**config.mk**
```make
export PLATFORM = asap7
export DESIGN_NAME = glitch_stim_seq
export DESIGN_NICKNAME = d
export VERILOG_FILES = /design/src/rtl/glitch_stim_seq.sv
export SDC_FILE = /design/constraint.sdc
export NUM_CORES = 1
export LEC_CHECK = 0
export BUFFER_PORTS_ARGS = -buffer_cell BUFx2_ASAP7_75t_R
export CAP_MARGIN = 20
export CORE_ASPECT_RATIO = 1.4
export CORE_MARGIN = 1.5
export CORE_UTILIZATION = 47
export CORNER = TC
export CTS_CLUSTER_SIZE = 20
export DETAILED_ROUTE_END_ITERATION = 6
export PLACE_DENSITY = 0.88
export SYNTH_ARGS = -nofsm -noshare
export SYNTH_HDL_FRONTEND = slang
export SYNTH_SLANG_ARGS = --single-unit
```
**constraint.sdc**
```tcl
# times in ps, capacitances in fF
create_clock -name clk -period 270 [get_ports clk]
set_clock_uncertainty 15 [all_clocks]
set_input_delay 27 -clock clk [delete_from_list [all_inputs] [get_ports clk]]
set_output_delay 27 -clock clk [all_outputs]
set_load 5 [all_outputs]
```
**src/rtl/glitch_stim_seq.sv**
```systemverilog
// glitch_stim_seq: stimulus sequencer for the glitch datapath.
// Walks {a,c} through patterns 0..3 and fires a b pulse under each one.
// The whole 4-pattern sweep repeats repeat_n times.
// Optional feature macro: GLITCH_STIM_TOGGLE_CNT_EN counts out_obs transitions while busy.
// Without the macro, toggle_cnt is tied to zero and out_obs is ignored.
module glitch_stim_seq #(
    parameter int unsigned SETUP_CYCLES = 1,
    parameter int unsigned PULSE_CYCLES = 1,
    parameter int unsigned HOLD_CYCLES  = 1,
    parameter int unsigned REPEAT_W     = 8,
    parameter int unsigned CNT_W        = 16
) (
    input  logic                clk,
    input  logic                rst,
    input  logic                start,
    input  logic [REPEAT_W-1:0] repeat_n,
    input  logic                abort,
    input  logic                out_obs,
    output logic                a,
    output logic                b,
    output logic                c,
    output logic [1:0]          pattern,
    output logic                busy,
    output logic                done,
    output logic [CNT_W-1:0]    toggle_cnt
);

    localparam int unsigned MAX_SP  = (SETUP_CYCLES > PULSE_CYCLES) ? SETUP_CYCLES : PULSE_CYCLES;
    localparam int unsigned MAX_CYC = (MAX_SP > HOLD_CYCLES) ? MAX_SP : HOLD_CYCLES;
    localparam int unsigned PH_W    = (MAX_CYC > 1) ? $clog2(MAX_CYC) : 1;

    localparam logic [PH_W-1:0] SETUP_LAST = PH_W'(SETUP_CYCLES - 1);
    localparam logic [PH_W-1:0] PULSE_LAST = PH_W'(PULSE_CYCLES - 1);
    localparam logic [PH_W-1:0] HOLD_LAST  = PH_W'(HOLD_CYCLES - 1);

    typedef enum logic [1:0] {StIdle, StSetup, StPulse, StHold} state_e;

    state_e              state_q, state_d;
    logic [PH_W-1:0]     ph_q, ph_d;
    logic [1:0]          pat_q, pat_d;
    logic [REPEAT_W-1:0] rep_q, rep_d;
    logic                done_d;
    logic                accept;
    logic                a_q, b_q, c_q, busy_q, done_q;
    logic                a_d, b_d, c_d, busy_d;

    // State register plus registered output drives.
    always_ff @(posedge clk or posedge rst) begin
        if (rst) begin
            state_q <= StIdle;
            ph_q    <= '0;
            pat_q   <= '0;
            rep_q   <= '0;
            a_q     <= 1'b0;
            b_q     <= 1'b0;
            c_q     <= 1'b0;
            busy_q  <= 1'b0;
            done_q  <= 1'b0;
        end else begin
            state_q <= state_d;
            ph_q    <= ph_d;
            pat_q   <= pat_d;
            rep_q   <= rep_d;
            a_q     <= a_d;
            b_q     <= b_d;
            c_q     <= c_d;
            busy_q  <= busy_d;
            done_q  <= done_d;
        end
    end

    // Next-state: phase timing, pattern walk, repeat accounting, abort.
    always_comb begin
        state_d = state_q;
        ph_d    = ph_q;
        pat_d   = pat_q;
        rep_d   = rep_q;
        done_d  = 1'b0;
        accept  = 1'b0;
        if (state_q != StIdle && abort) begin
            state_d = StIdle;
            ph_d    = '0;
            pat_d   = '0;
        end else begin
            unique case (state_q)
                StIdle: begin
                    // Abort beats start in the same idle cycle.
                    if (start && !abort) begin
                        if (repeat_n != '0) begin
                            state_d = StSetup;
                            ph_d    = '0;
                            pat_d   = '0;
                            rep_d   = repeat_n;
                            accept  = 1'b1;
                        end else begin
                            done_d = 1'b1;
                        end
                    end
                end
                StSetup: begin
                    if (ph_q == SETUP_LAST) begin
                        state_d = StPulse;
                        ph_d    = '0;
                    end else begin
                        ph_d = ph_q + 1'b1;
                    end
                end
                StPulse: begin
                    if (ph_q == PULSE_LAST) begin
                        state_d = StHold;
                        ph_d    = '0;
                    end else begin
                        ph_d = ph_q + 1'b1;
                    end
                end
                StHold: begin
                    if (ph_q == HOLD_LAST) begin
                        ph_d = '0;
                        if (pat_q != 2'd3) begin
                            pat_d   = pat_q + 2'd1;
                            state_d = StSetup;
                        end else if (rep_q > REPEAT_W'(1)) begin
                            rep_d   = rep_q - REPEAT_W'(1);
                            pat_d   = '0;
                            state_d = StSetup;
                        end else begin
                            pat_d   = '0;
                            state_d = StIdle;
                            done_d  = 1'b1;
                        end
                    end else begin
                        ph_d = ph_q + 1'b1;
                    end
                end
                default: state_d = StIdle;
            endcase
        end
    end

    // Output decode of the next state; registered above so drives are glitch-free.
    always_comb begin
        busy_d = (state_d != StIdle);
        a_d    = busy_d & pat_d[1];
        c_d    = busy_d & pat_d[0];
        b_d    = (state_d == StPulse);
    end

    assign a       = a_q;
    assign b       = b_q;
    assign c       = c_q;
    assign pattern = pat_q;
    assign busy    = busy_q;
    assign done    = done_q;

`ifdef GLITCH_STIM_TOGGLE_CNT_EN
    logic             out_prev;
    logic [CNT_W-1:0] cnt_q;

    // Saturating count of out_obs transitions while a run is active.
    always_ff @(posedge clk or posedge rst) begin
        if (rst) begin
            out_prev <= 1'b0;
            cnt_q    <= '0;
        end else begin
            out_prev <= out_obs;
            if (accept) begin
                cnt_q <= '0;
            end else if (busy_q && (out_obs != out_prev) && (cnt_q != '1)) begin
                cnt_q <= cnt_q + 1'b1;
            end
        end
    end

    assign toggle_cnt = cnt_q;
`else
    logic unused_obs;
    assign unused_obs = out_obs ^ accept;
    assign toggle_cnt = '0;
`endif

endmodule
```
# Yosys cells after proc, flatten, opt, wreduce, memory -nomap -nowiden
# Cells that the tools add are included.
# totals
reg_bits	18
inputBits	13
output_inout_bits	23
elab_cells	72
# op_classes
add_sub_neg	3
magnitude_cmp	1
eq_ne	12
muxes	33
n_bitwise	3
n_reduce_logical	11
# ops
cell	n
two-way mux 8 bit	5
two-way mux 2 bit	11
case mux 8 bit (2 select lines)	1
two-way mux 1 bit	12
!= test 2 bit, second input constant	6
greater-than comparator 8 x 1 -> 1 bit, second input constant	1
case mux 2 bit (4 select lines)	1
nonzero test 8 bit	1
subtractor 8 x 1 -> 8 bit, second input constant	1
AND reduction 7 bit	1
equality test 2 bit, second input constant	3
!= test 3 bit, second input constant	2
nonzero test 2 bit	3
case mux 1 bit (2 select lines)	2
case mux 2 bit (2 select lines)	1
OR reduction 3 bit	1
adder 2 x 1 -> 2 bit, second input constant	1
AND 1 bit	2
equality test 2 x 1 -> 1 bit, second input constant	1
logical AND 1 bit	2
zero test 2 bit	1
AND reduction 2 bit	1
adder 1 bit, second input constant	1
zero test 1 bit	1
NOT 1 bit	1

# Longest topological paths before layout
# Gate-level depths: netlist of run 1.
# logic_depth
word_depth	8
mapped_depth	7
depth_no_buf	6

# Worst setup path before layout of run 1
# No wires, ideal clock.
# synth_timing
path_type	register -> register
start	register state_q[0]
end	register rep_q[4]
setup_time_ps	18.8
arrival_time_ps	242.3
required_ps	236.2
path_slack_ps	-6.2
path_stages_with_launch	8
path_buffers	2
synth_period_minus_slack_ps	276.2
path_cell_list	DFFASRHQNx1 > BUFx2 > OR3x1 > AOI21x1 > OR2x2 > BUFx2 > OA211x2 > OA22x2
# synth_via
elab_chain_cells	4
word_cells_on_any_way	13
cone_classes	eq/ne: 6; mux: 1; bitwise: 1; reduce/logical: 5
# synth_lines
item	line_no	source
start: declaration	38	state_e state_q, state_d;
start signal: assignment	50	state_q <= StIdle;
start signal: assignment	60	state_q <= state_d;
branches (longest 4 deep; another with AND reduction 7 bit)	--	
end signal: assignment	63	rep_q <= rep_d;
end: declaration	41	logic [REPEAT_W-1:0] rep_q, rep_d;
# Several ways; the timed one is not identified.
# A chain may end at the register's enable or synchronous reset.

# Worst setup path after layout of run 1
# layout_timing
start	register state_q[1]
end	register rep_q[4]
# Same word-level chain as after synthesis.

==> metrics.txt, run 1 <==
# TYPE chip_impl_metric gauge
chip_impl_metric{name="finish.cell_count_without_fillers",unit=""} 231
chip_impl_metric{name="critical_path_arrival",unit="ps"} 275
chip_impl_metric{name="total_wire_length_after_detailed_routing",unit="microns"} 372
chip_impl_metric{name="layout_worst_path_cycle_share",unit="%"} 96.0
chip_impl_metric{name="reg2regPathDepth",unit=""} 5
chip_impl_metric{name="max_slew_margin",unit="%"} 54.0
chip_impl_metric{name="max-cap-violations",unit=""} 0
chip_impl_metric{name="first_pass_iters",unit=""} 4
chip_impl_metric{name="ratio_of_total_power_to_cell_area",unit="nW/um^2"} 21000
chip_impl_metric{name="yosys_register_bits",unit=""} 17
chip_impl_metric{name="post_synthesis_cell_count",unit=""} 128
chip_impl_info{name="worstSetupEndpointType",value="register"} 1
chip_impl_metric{name="critPathRequiredTime",unit="ps"} 286
chip_impl_metric{name="gr-usage-m3",unit="%"} 12.8
chip_impl_metric{name="synth.cell_area",unit="sq um"} 16.4
chip_impl_info{name="tritoncts",value="done"} 1
chip_impl_metric{name="gp_congestion",unit=""} 0.511
chip_impl_metric{name="grtUsagem2",unit="%"} 9.38
chip_impl_metric{name="final-hold-violation-count",unit=""} 0
chip_impl_metric{name="max_freq",unit="MHz"} 3860
chip_impl_metric{name="final-max-slew-violation-count",unit=""} 0
chip_impl_metric{name="fp.dieArea",unit="sq um"} 79.9
chip_impl_metric{name="drt_iter0_drc",unit=""} 24
chip_impl_metric{name="initial_utilization",unit="%"} 49.0
chip_impl_metric{name="clock_sinks",unit=""} 17
chip_impl_metric{name="post_drt_via_cell_ratio",unit=""} 5.75
chip_impl_info{name="min-delay-path-class",value="primary input to register"} 1
chip_impl_metric{name="setup.reg_to_reg.worst_slack",unit="ps"} 11
chip_impl_metric{name="share_of_final_layout_standard_cells_stronger_than_drive_strength_1",unit="%"} 36.5
chip_impl_metric{name="vdd_drop_max",unit="V"} 0.0102
chip_impl_metric{name="num-nets-final",unit=""} 195
chip_impl_metric{name="syn-mean-instance-area",unit="sq um"} 0.128
chip_impl_info{name="clock_tree_root_driver_cell",value="BUFx2_ASAP7_75t_R"} 1
chip_impl_info{name="outcome",value="finished clean"} 1
chip_impl_info{name="endpoint",value="rep_q[4]"} 1
chip_impl_metric{name="final.fill_count",unit=""} 205
chip_impl_metric{name="cts_htree_levels",unit=""} 1
chip_impl_metric{name="critical_path.max_stage_delay",unit="ps"} 74
chip_impl_metric{name="cts_buffers",unit=""} 3
chip_impl_metric{name="finalSetupViolCount",unit=""} 0
chip_impl_metric{name="die_w",unit="microns"} 7.99
chip_impl_metric{name="power.total",unit="uW"} 442
chip_impl_metric{name="io_pins",unit=""} 36
chip_impl_metric{name="synth-warning-count",unit=""} 1
chip_impl_metric{name="cp_max_fo",unit=""} 10
chip_impl_metric{name="first_pass_grt_wire_length",unit="microns"} 569
chip_impl_metric{name="routed-wl-m4",unit="microns"} 32
chip_impl_info{name="timing.rr.end",value="rep_q[4]"} 1
chip_impl_metric{name="total_global_routing_track_utilization",unit="%"} 5.42
chip_impl_info{name="timing.setup.critical_path_class",value="register to register"} 1
chip_impl_info{name="mostFrequentLayoutCells",value="BUFx2_ASAP7_75t_R (27), INVx1_ASAP7_75t_R (20), DFFASRHQNx1_ASAP7_75t_R (17), TIEHIx1_ASAP7_75t_R (17)"} 1
chip_impl_metric{name="synthToLayoutAreaGrowth",unit="%"} 28.4
chip_impl_metric{name="clk_latency",unit="ps"} 46
chip_impl_metric{name="dp_hpwl",unit="microns"} 295
chip_impl_metric{name="ant_nets",unit=""} 0
chip_impl_metric{name="route.vias.total",unit=""} 1329
chip_impl_metric{name="post-place-ws",unit="ps"} 0.386
chip_impl_metric{name="worst_slew_pin_slew",unit="ps"} 147
chip_impl_info{name="grt.busiest_layer",value="M3"} 1
chip_impl_info{name="crit_chain",value="BUFx3 -> NAND2x1 -> OA22x2 -> NAND2x1 -> OA22x2"} 1
chip_impl_info{name="worstSetupStartpoint",value="state_q[1]"} 1
chip_impl_info{name="mostFrequentLayoutCell",value="BUFx2_ASAP7_75t_R"} 1
chip_impl_metric{name="final.setup.tns",unit="ps"} 0
chip_impl_metric{name="insertedDiodeCount",unit=""} 0
chip_impl_metric{name="power.leakage",unit="uW"} 0.0142
chip_impl_metric{name="clock_tree.buffer_depth",unit=""} 2
chip_impl_metric{name="die_h",unit="microns"} 9.99
chip_impl_metric{name="finalWorstSetupSlack",unit="ps"} 10.8
chip_impl_metric{name="grt-ovfl-total",unit=""} 0
chip_impl_metric{name="fin_hold_ws",unit="ps"} 3.15
chip_impl_info{name="setup_repair_after_global_routing_missed_its_margin",value="no"} 1
chip_impl_metric{name="m3RoutedLength",unit="microns"} 208
chip_impl_metric{name="grt_util_m4",unit="%"} 1.95
chip_impl_metric{name="clk_pin_slew_worst_paths",unit="ps"} 31
chip_impl_metric{name="wl_m2",unit="microns"} 112
chip_impl_metric{name="placementRows",unit=""} 25
chip_impl_info{name="critical_path.reg2reg.startpoint",value="state_q[1]"} 1
chip_impl_info{name="cpMaxStageDelayCell",value="DFFASRHQNx1_ASAP7_75t_R"} 1
chip_impl_metric{name="grt_pass1_vias",unit=""} 1293
chip_impl_metric{name="grt_start_max_net_pins",unit=""} 18
chip_impl_metric{name="count_of_input_and_output_buffers",unit=""} 18
chip_impl_metric{name="post_synthesis_sequential_area_ratio",unit="%"} 39.3
chip_impl_metric{name="core-area",unit="sq um"} 33.5
chip_impl_metric{name="remaining_drc_errors",unit=""} 0
chip_impl_info{name="worstSetupStartpointType",value="register"} 1
chip_impl_metric{name="avgRoutedWirePerCell",unit="microns"} 1.61
chip_impl_metric{name="synth.distinct_cells",unit=""} 26
chip_impl_metric{name="final_period_minus_worst_setup_slack",unit="ps"} 259
chip_impl_metric{name="post-place-cells",unit=""} 221
[state kept, by name (all words and copies together) (netlist names)]
name     count
done         1
c            1
busy         1
a            1
pattern      2
b            1
rep_q        8
state_q      2
[stage by stage]
step,util [%],instance area [sq um]
2_1_floorplan,-,17.8
3_3_place_gp,60.4,20.3
3_5_place_dp,60.4,20.3
4_1_cts,62.3,20.9
5_1_grt,62.9,21.1
6_report,62.9,21.1
[kinds of logic (layout without fill, tap and decap cells)]
family / after synthesis / count (layout) / share of synthesized area, %
other cells: 2 / 33 / 0.533
compound gates: 38 / 38 / 27.4
simple gates: 29 / 29 / 16.7
xor+xnor: 1 / 1 / 0.977
flops: 17 / 17 / 39.3
buf+inv: 41 / 63 / 15.1
[cell type report]
type                    count  area [sq um]  area share (%)
inverters                  20         0.875            4.15
multi-input cells          68          7.49            35.5
well taps                  50          1.46            6.92
flip-flops and latches     17          6.44            30.6
repair buffers             39          3.08            14.6
tie cells                  33          1.44            6.85
clock buffers               4         0.292            1.38
[Yosys cell counts (all sizes together)]
library cell | n | area share, %
OR2 | 4 | 2.1
AO221 | 2 | 1.8
OA211 | 7 | 5.0
XNOR2 | 1 | 0.98
OR3 | 2 | 1.1
OAI21 | 4 | 2.8
INV | 20 | 5.3
AOI22 | 3 | 2.7
OA22 | 4 | 3.6
AND2 | 4 | 2.1
AO32 | 4 | 2.8
OA21 | 3 | 1.9
NAND2 | 4 | 2.1
DFFASRHQN | 17 | 39
NAND3 | 2 | 2.0
NOR2 | 4 | 2.1
OR4 | 2 | 1.2
TIEHI | 1 | 0.27
BUF | 21 | 9.8
OAI22 | 2 | 1.8
AO21 | 7 | 3.7
AND4 | 2 | 1.2
TIELO | 1 | 0.27
AOI21 | 2 | 1.4
AND3 | 5 | 2.7
[critical path, delay by kind of cell (launching register included)]
kind / cells / cell delay (ps)
AO/OA/AOI/OAI: 2 / 74
buffers and inverters: 1 / 31
flip-flops: 1 / 74
AND/OR/NAND/NOR: 2 / 50
[report_power, final]
part	switching [uW]	total (uW)	internal [uW]	leakage, uW
clock	23.7	38.8	15.1	0.000273
sequential	22.7	129	106	0.00281
combinational	144	275	131	0.0111
[per-layer routing]
metal	vias to the layer above	share of wire, %
M1	496	-
M2	721	30
M3	83	56
M4	29	8.6
M5	0	4.8
M6	0	0
M7	-	0
[repair_timing]
action | in CTS | in global routing
setup endpoints to repair | 0 | 5
setup buffers | 0 | 1
endpoints found under the hold margin | 16 | 0
hold buffers | 5 | 0
gates resized for setup | 0 | 1
[worst min-delay path by stage]
| stage | from | depth (start not counted) | to | slack [ps] |
|---|---|---|---|---|
| after floorplan | repeat_n[2] | 2 | rep_q[2] | 18 |
| after global placement | repeat_n[2] | 3 | rep_q[2] | 39 |
| after detailed placement | repeat_n[2] | 3 | rep_q[2] | 40 |
| after CTS | repeat_n[2] | 4 | rep_q[2] | 3 |
| after global routing | repeat_n[2] | 4 | rep_q[2] | 2 |
| final | repeat_n[3] | 3 | rep_q[3] | 3 |
Power figures use the tool's default switching activity.
==> run 2, diff against run 1 <==
--- a/config.mk
+++ b/config.mk
@@ -9,11 +9,11 @@
 export CAP_MARGIN = 20
 export CORE_ASPECT_RATIO = 1.4
 export CORE_MARGIN = 1.5
-export CORE_UTILIZATION = 47
+export CORE_UTILIZATION = 52
 export CORNER = TC
 export CTS_CLUSTER_SIZE = 20
 export DETAILED_ROUTE_END_ITERATION = 6
-export PLACE_DENSITY = 0.88
+export PLACE_DENSITY = 0.92
 export SYNTH_ARGS = -nofsm -noshare
 export SYNTH_HDL_FRONTEND = slang
 export SYNTH_SLANG_ARGS = --single-unit
==> constraint.sdc (replaced) <==
# times in ps, capacitances in fF
create_clock -name clk -period 280 [get_ports clk]
set_clock_uncertainty 15 [all_clocks]
set_input_delay 28 -clock clk [delete_from_list [all_inputs] [get_ports clk]]
set_output_delay 28 -clock clk [all_outputs]
set_load 5 [all_outputs]
==> metrics.txt, run 2 (same netlist as run 1, synthesis figures left out) <==
# TYPE chip_impl_metric gauge
chip_impl_info{name="min-delay-path-class",value="primary input to register"} 1
chip_impl_metric{name="drt_iter0_drc",unit=""} 32
chip_impl_metric{name="placementRows",unit=""} 24
chip_impl_metric{name="finalSetupViolCount",unit=""} 0
chip_impl_metric{name="grt-ovfl-total",unit=""} 0
chip_impl_metric{name="die_h",unit="microns"} 9.65
chip_impl_metric{name="final.fill_count",unit=""} 180
chip_impl_info{name="mostFrequentLayoutCell",value="BUFx2_ASAP7_75t_R"} 1
chip_impl_metric{name="power.total",unit="uW"} 407
chip_impl_metric{name="avgRoutedWirePerCell",unit="microns"} 1.61
chip_impl_metric{name="synthToLayoutAreaGrowth",unit="%"} 24.0
chip_impl_metric{name="finalWorstSetupSlack",unit="ps"} 6.54
chip_impl_metric{name="total_global_routing_track_utilization",unit="%"} 5.92
chip_impl_metric{name="final.setup.tns",unit="ps"} 0
chip_impl_metric{name="clk_latency",unit="ps"} 44
chip_impl_metric{name="worst_hold_depth",unit=""} 3
chip_impl_metric{name="post_drt_via_cell_ratio",unit=""} 5.85
chip_impl_metric{name="worst_slew_pin_slew",unit="ps"} 144
chip_impl_metric{name="first_pass_iters",unit=""} 5
chip_impl_metric{name="num-nets-final",unit=""} 188
chip_impl_metric{name="cts_htree_levels",unit=""} 1
chip_impl_metric{name="max_freq",unit="MHz"} 3660
chip_impl_metric{name="cp_max_fo",unit=""} 9
chip_impl_metric{name="final_period_minus_worst_setup_slack",unit="ps"} 273
chip_impl_metric{name="vdd_drop_max",unit="V"} 0.00783
chip_impl_info{name="worstSetupStartpointType",value="register"} 1
chip_impl_info{name="largest_register",value="rep_q"} 1
chip_impl_metric{name="first_pass_grt_wire_length",unit="microns"} 568
chip_impl_metric{name="count_of_input_and_output_buffers",unit=""} 18
chip_impl_metric{name="share_of_final_layout_standard_cells_stronger_than_drive_strength_1",unit="%"} 33.9
chip_impl_metric{name="clock_tree.buffer_depth",unit=""} 2
chip_impl_info{name="timing.rr.end",value="rep_q[4]"} 1
chip_impl_metric{name="remaining_drc_errors",unit=""} 0
chip_impl_metric{name="final_util",unit="%"} 66.9
chip_impl_metric{name="max_slew_margin",unit="%"} 55.0
chip_impl_metric{name="final-max-slew-violation-count",unit=""} 0
chip_impl_metric{name="critical_path.max_stage_delay",unit="ps"} 82
chip_impl_metric{name="power.leakage",unit="uW"} 0.0132
chip_impl_info{name="timing.setup.critical_path_class",value="register to register"} 1
chip_impl_metric{name="clk_pin_slew_worst_paths",unit="ps"} 30
chip_impl_info{name="clock_tree_root_driver_cell",value="BUFx2_ASAP7_75t_R"} 1
chip_impl_metric{name="ant_nets",unit=""} 0
chip_impl_info{name="critical_path.reg2reg.startpoint",value="state_q[0]"} 1
chip_impl_metric{name="core-area",unit="sq um"} 30.4
chip_impl_metric{name="die_w",unit="microns"} 7.75
chip_impl_metric{name="grt_util_m4",unit="%"} 2.30
chip_impl_metric{name="critPathRequiredTime",unit="ps"} 294
chip_impl_metric{name="critical_path_arrival",unit="ps"} 287
chip_impl_info{name="mostFrequentLayoutCells",value="BUFx2_ASAP7_75t_R (25), INVx1_ASAP7_75t_R (20), DFFASRHQNx1_ASAP7_75t_R (17), TIEHIx1_ASAP7_75t_R (17), TIELOx1_ASAP7_75t_R (16)"} 1
chip_impl_metric{name="post-place-cells",unit=""} 215
chip_impl_metric{name="insertedDiodeCount",unit=""} 0
chip_impl_metric{name="post-place-ws",unit="ps"} 7.28
chip_impl_metric{name="setup.reg_to_reg.worst_slack",unit="ps"} 7
chip_impl_metric{name="grt_pass1_vias",unit=""} 1266
chip_impl_info{name="setup_repair_after_global_routing_missed_its_margin",value="no"} 1
chip_impl_info{name="outcome",value="finished clean"} 1
chip_impl_metric{name="ratio_of_total_power_to_cell_area",unit="nW/um^2"} 20000
chip_impl_info{name="worstSetupEndpointType",value="register"} 1
chip_impl_metric{name="io_pins",unit=""} 36
chip_impl_metric{name="gr-usage-m3",unit="%"} 14.0
chip_impl_metric{name="cts_buffers",unit=""} 3
chip_impl_info{name="crit_chain",value="OR3x1 -> AOI21x1 -> OR2x2 -> OA211x2 -> OA22x2"} 1
chip_impl_metric{name="dp_hpwl",unit="microns"} 291
chip_impl_info{name="timing.hold.worst.start",value="start"} 1
chip_impl_info{name="tritoncts",value="done"} 1
chip_impl_metric{name="max-cap-violations",unit=""} 0
chip_impl_metric{name="path_buf_inv",unit=""} 0
chip_impl_metric{name="initial_utilization",unit="%"} 53.9
chip_impl_metric{name="total_wire_length_after_detailed_routing",unit="microns"} 357
chip_impl_metric{name="clock_sinks",unit=""} 17
chip_impl_info{name="cpMaxStageDelayCell",value="DFFASRHQNx1_ASAP7_75t_R"} 1
chip_impl_metric{name="final-hold-violation-count",unit=""} 0
chip_impl_metric{name="finish.cell_count_without_fillers",unit=""} 222
chip_impl_metric{name="layout_worst_path_cycle_share",unit="%"} 97.7
chip_impl_info{name="path_delay_family",value="simple AND/OR/NAND/NOR gates"} 1
chip_impl_metric{name="flip_flop_count_of_the_largest_register_after_layout",unit=""} 8
chip_impl_metric{name="grt_start_max_net_pins",unit=""} 18
chip_impl_metric{name="route.vias.total",unit=""} 1299
chip_impl_metric{name="grtUsagem2",unit="%"} 10.3
chip_impl_info{name="timing.hold.worst_endpoint",value="done"} 1
chip_impl_metric{name="gp_congestion",unit=""} 0.526
chip_impl_metric{name="reg2regPathDepth",unit=""} 5
chip_impl_metric{name="fp.dieArea",unit="sq um"} 74.7
chip_impl_info{name="grt.busiest_layer",value="M3"} 1
[run 2: cell types whose count changed in the layout (fill, tap and decap cells not counted)]
cell / change
BUFx3_ASAP7_75t_R: -5
BUFx2_ASAP7_75t_R: -2
OR2x2_ASAP7_75t_R: +1
OR2x6_ASAP7_75t_R: -1
[run 2: per-layer routing]
metal,vias to the layer above,wire (microns)
M7,-,0
M6,0,0
M5,0,17
M4,24,35
M3,100,195
M2,693,108
M1,482,-
[run 2: what timing repair did]
action | in CTS | in global routing
gates resized for setup | 0 | 0
endpoints found under the hold margin | 11 | 0
endpoints found under the setup margin | 0 | 0
hold buffers | 3 | 0
setup buffers | 0 | 0
[run 2: worst max path at each step]
stage	from	end	slack, ps	cells past startpoint
after detailed placement	repeat_n[6]	a	7	6
after CTS	state_q[0]	rep_q[4]	8	5
after global routing	state_q[0]	rep_q[4]	0.1	5
final	state_q[0]	rep_q[4]	7	5
after global placement	repeat_n[2]	a	9	6
after floorplan	state_q[0]	rep_q[4]	4	7
[run 2: cell type report]
| class | count | area [sq um] | area share (%) |
|---|---|---|---|
| Sequential cell | 17 | 6.44 | 31.7 |
| Inverter | 20 | 0.875 | 4.30 |
| Timing Repair Buffer | 32 | 2.49 | 12.2 |
| Tie cell | 33 | 1.44 | 7.09 |
| Tap cell | 48 | 1.40 | 6.88 |
| Multi-Input combinational cell | 68 | 7.41 | 36.4 |
| Clock buffer | 4 | 0.292 | 1.43 |
[run 2: worst min-delay path: stages]
cell and delay [ps]:
BUFx2_ASAP7_75t_R 16, AND3x1_ASAP7_75t_R 15, AO32x1_ASAP7_75t_R 19
[run 2: power breakdown]
part | switching (uW) | internal [uW]
Sequential | 22.9 | 102
Combinational | 133 | 111
Clock | 22.4 | 14.6
[run 2: through the flow]
step                      hold WS (ps)  cell area, sq um
after floorplan                   19.1              17.8
after global placement            40.4              19.8
after detailed placement          40.3              19.8
after CTS                        0.696              20.4
after global routing             0.539              20.4
final                            0.627              20.4
==> run 3, diff against run 2 <==
--- a/config.mk
+++ b/config.mk
@@ -5,15 +5,16 @@
 export SDC_FILE = /design/constraint.sdc
 export NUM_CORES = 1
 export LEC_CHECK = 0
+export ABC_AREA = 1
 export BUFFER_PORTS_ARGS = -buffer_cell BUFx2_ASAP7_75t_R
 export CAP_MARGIN = 20
 export CORE_ASPECT_RATIO = 1.4
 export CORE_MARGIN = 1.5
-export CORE_UTILIZATION = 52
+export CORE_UTILIZATION = 54
 export CORNER = TC
 export CTS_CLUSTER_SIZE = 20
 export DETAILED_ROUTE_END_ITERATION = 6
-export PLACE_DENSITY = 0.92
+export PLACE_DENSITY = 0.91
 export SYNTH_ARGS = -nofsm -noshare
 export SYNTH_HDL_FRONTEND = slang
 export SYNTH_SLANG_ARGS = --single-unit
==> metrics.txt, run 3 <==
# TYPE chip_impl_metric gauge
chip_impl_info{name="outcome",value="finished clean"} 1
chip_impl_info{name="synthFlopType",value="DFFASRHQNx1_ASAP7_75t_R"} 1
chip_impl_info{name="path_delay_family",value="flip-flops"} 1
chip_impl_metric{name="final-max-slew-violation-count",unit=""} 0
chip_impl_metric{name="power.leakage",unit="uW"} 0.0152
chip_impl_info{name="synth.top_cells.by_count",value="NAND2x1_ASAP7_75t_R (24), INVx1_ASAP7_75t_R (22), BUFx2_ASAP7_75t_R (17), DFFASRHQNx1_ASAP7_75t_R (17), OAI21x1_ASAP7_75t_R (15)"} 1
chip_impl_metric{name="route.vias.total",unit=""} 1292
chip_impl_info{name="crit_chain",value="INVx3 -> NAND2x2 -> INVx5 -> AND2x4 -> AOI21x1 -> NAND2x2 -> BUFx6f -> NAND2x1 -> OAI21x1"} 1
chip_impl_metric{name="final.setup.tns",unit="ps"} 0
chip_impl_metric{name="grt_util_m4",unit="%"} 1.50
chip_impl_metric{name="io_pins",unit=""} 36
chip_impl_metric{name="post-place-cells",unit=""} 245
chip_impl_metric{name="core-area",unit="sq um"} 33.5
chip_impl_metric{name="grtUsagem2",unit="%"} 9.42
chip_impl_metric{name="synth.distinct_cells",unit=""} 25
chip_impl_metric{name="drt_iter0_drc",unit=""} 10
chip_impl_metric{name="cp_max_fo",unit=""} 9
chip_impl_metric{name="dpl-instance-area",unit="sq um"} 22.4
chip_impl_metric{name="critPathRequiredTime",unit="ps"} 292
chip_impl_metric{name="yosys_register_bits",unit=""} 17
chip_impl_metric{name="clk_latency",unit="ps"} 45
chip_impl_metric{name="share_of_final_layout_standard_cells_stronger_than_drive_strength_1",unit="%"} 31.2
chip_impl_info{name="yosysTopAreaCell",value="DFFASRHQNx1_ASAP7_75t_R"} 1
chip_impl_metric{name="insertedDiodeCount",unit=""} 0
chip_impl_metric{name="dp_hpwl",unit="microns"} 271
chip_impl_info{name="largest_register",value="rep_q"} 1
chip_impl_info{name="clock_tree_root_driver_cell",value="BUFx2_ASAP7_75t_R"} 1
chip_impl_metric{name="timing.critical_path.depth",unit=""} 9
chip_impl_info{name="min-delay-path-class",value="primary input to register"} 1
chip_impl_info{name="grt.busiest_layer",value="M3"} 1
chip_impl_metric{name="num-nets-final",unit=""} 216
chip_impl_metric{name="initial_utilization",unit="%"} 56.0
chip_impl_metric{name="cts_htree_levels",unit=""} 1
chip_impl_metric{name="die_h",unit="microns"} 9.98
chip_impl_metric{name="finalSetupViolCount",unit=""} 0
chip_impl_metric{name="critical_path.max_stage_delay",unit="ps"} 79
chip_impl_metric{name="final_period_minus_worst_setup_slack",unit="ps"} 268
chip_impl_metric{name="gr-usage-m3",unit="%"} 10.7
chip_impl_info{name="mostFrequentLayoutCell",value="NAND2x1_ASAP7_75t_R"} 1
chip_impl_info{name="crit_top_cell",value="NAND2x2_ASAP7_75t_R"} 1
chip_impl_metric{name="remaining_drc_errors",unit=""} 0
chip_impl_metric{name="first_pass_grt_wire_length",unit="microns"} 527
chip_impl_info{name="cpMaxStageDelayCell",value="DFFASRHQNx1_ASAP7_75t_R"} 1
chip_impl_info{name="timing.setup.critical_path_class",value="register to register"} 1
chip_impl_metric{name="first_pass_iters",unit=""} 2
chip_impl_metric{name="grt_start_max_net_pins",unit=""} 18
chip_impl_metric{name="clk_pin_slew_worst_paths",unit="ps"} 31
chip_impl_metric{name="max_slew_margin",unit="%"} 55.3
chip_impl_info{name="mostFrequentLayoutCells",value="NAND2x1_ASAP7_75t_R (24), BUFx2_ASAP7_75t_R (23), INVx1_ASAP7_75t_R (22)"} 1
chip_impl_metric{name="count_of_input_and_output_buffers",unit=""} 18
chip_impl_metric{name="gp_congestion",unit=""} 0.485
chip_impl_metric{name="proportion_of_synthesized_flip_flops_having_asynchronous_set_or_reset",unit="%"} 100
chip_impl_metric{name="clock_sinks",unit=""} 17
chip_impl_metric{name="die_w",unit="microns"} 7.98
chip_impl_metric{name="post_drt_via_cell_ratio",unit=""} 5.13
chip_impl_info{name="tritoncts",value="done"} 1
chip_impl_metric{name="avgRoutedWirePerCell",unit="microns"} 1.25
chip_impl_metric{name="worst_hold_depth",unit=""} 3
chip_impl_metric{name="fp.dieArea",unit="sq um"} 79.6
chip_impl_metric{name="synth.cell_area",unit="sq um"} 18.8
chip_impl_metric{name="finish.cell_count_without_fillers",unit=""} 252
chip_impl_metric{name="clock_tree.buffer_depth",unit=""} 2
chip_impl_metric{name="final-hold-violation-count",unit=""} 0
chip_impl_info{name="worstSetupEndpointType",value="register"} 1
chip_impl_metric{name="worst_slew_pin_slew",unit="ps"} 143
chip_impl_metric{name="final_area",unit="sq um"} 23.1
chip_impl_metric{name="grt_pass1_vias",unit=""} 1290
chip_impl_metric{name="synthToLayoutAreaGrowth",unit="%"} 22.9
chip_impl_metric{name="path_buf_inv",unit=""} 3
chip_impl_metric{name="layout_worst_path_cycle_share",unit="%"} 95.6
chip_impl_metric{name="netlist.area_leader.share",unit="%"} 34.3
chip_impl_metric{name="flip_flop_count_of_the_largest_register_after_layout",unit=""} 8
chip_impl_metric{name="placementRows",unit=""} 25
chip_impl_info{name="synth.top_cells.by_area",value="DFFASRHQNx1_ASAP7_75t_R (34%), NAND2x1_ASAP7_75t_R (11%), OAI21x1_ASAP7_75t_R (9.3%)"} 1
chip_impl_metric{name="total_wire_length_after_detailed_routing",unit="microns"} 315
chip_impl_metric{name="post_synthesis_cell_count",unit=""} 153
chip_impl_metric{name="max_freq",unit="MHz"} 3740
chip_impl_metric{name="syn-mean-instance-area",unit="sq um"} 0.123
chip_impl_info{name="setup_repair_after_global_routing_missed_its_margin",value="no"} 1
chip_impl_metric{name="post_synthesis_sequential_area_ratio",unit="%"} 34.3
chip_impl_info{name="post-synth-top-count-cell",value="NAND2x1_ASAP7_75t_R"} 1
chip_impl_metric{name="cts_buffers",unit=""} 3
chip_impl_metric{name="ant_nets",unit=""} 0
chip_impl_metric{name="reg2regPathDepth",unit=""} 9
chip_impl_metric{name="final.fill_count",unit=""} 167
chip_impl_metric{name="total_global_routing_track_utilization",unit="%"} 5.02
chip_impl_metric{name="ratio_of_total_power_to_cell_area",unit="nW/um^2"} 21300
chip_impl_metric{name="vdd_drop_max",unit="V"} 0.00859
chip_impl_metric{name="grt-ovfl-total",unit=""} 0
chip_impl_metric{name="critical_path_arrival",unit="ps"} 280
chip_impl_metric{name="synth-warning-count",unit=""} 1
chip_impl_info{name="worstSetupStartpointType",value="register"} 1
chip_impl_metric{name="max-cap-violations",unit=""} 0
-- run 3: cell count changes after synthesis, sizes merged, moves of 5 or more --
cell and change:
XOR2 +5, OAI21 +11, NAND2 +25, NOR2 +5, OA211 -7, INV +6
-- run 3: path summary, 6_finish.rpt --
path                            start         end  slack, ps
setup / recovery           state_q[1]    rep_q[5]         12
hold / removal                  abort  state_q[1]        0.9
setup reg to reg           state_q[1]    rep_q[5]         12
hold reg to reg              rep_q[7]    rep_q[7]         57
max in group asynchronous         rst    rep_q[1]        207
min in group asynchronous         rst           b         14
-- run 3: area by class of cell --
class	instances	area, sq um	share of cell area, %
Tie cell	33	1.44	6.26
Inverter	26	1.25	5.44
Tap cell	50	1.46	6.32
Sequential cell	17	6.44	27.9
Clock buffer	4	0.423	1.83
Timing Repair Buffer	32	2.57	11.1
Multi-Input combinational cell	90	9.48	41.1
-- run 3: cell families after synthesis --
family / count (synthesis) / synth area share [%]
flip-flops: 17 / 34.3
buffers and inverters: 44 / 14.7
AO/OA/AOI/OAI: 32 / 18.9
XOR/XNOR: 5 / 4.27
other: 2 / 0.466
AND/OR/NAND/NOR: 53 / 27.4
-- run 3: power breakdown --
part	total, uW	switching (uW)	leakage (uW)	internal, uW
logic	318	183	0.0120	134
registers	125	22.8	0.00273	102
clock network	48.7	22.7	0.000512	26.0
-- run 3: timing repair --
| action | CTS | global route |
|---|---|---|
| setup buffers | 0 | 1 |
| endpoints found under the setup margin | 0 | 1 |
| endpoints found under the hold margin | 18 | 0 |
| hold buffers | 2 | 0 |
| gates resized for setup | 0 | 0 |
-- run 3: metrics by stage --
| stage | setup slack (ps) | power (uW) | util [%] | hold WS, ps |
|---|---|---|---|---|
| after global routing | 0.110 | 512 | 68.8 | 0.176 |
| final | 12.4 | 491 | 68.8 | 0.879 |
| after CTS | 10.5 | 489 | 68.5 | 0.588 |
| after floorplan | 8.23 | 394 | - | 19.8 |
| after global placement | 15.2 | 437 | 66.8 | 39.8 |
| after detailed placement | 10.6 | 440 | 66.8 | 39.9 |
-- run 3: worst min-delay path: stages --
cell and delay, ps:
BUFx2_ASAP7_75t_R 13, BUFx2_ASAP7_75t_R 21, NOR2x1_ASAP7_75t_R 16
-- run 3: layer usage --
metal  wire, microns  up-vias
M3               158       77
M1                 -      518
M4                29       18
M6                 0        0
M7                 0        -
M2               108      679
M5                19        0
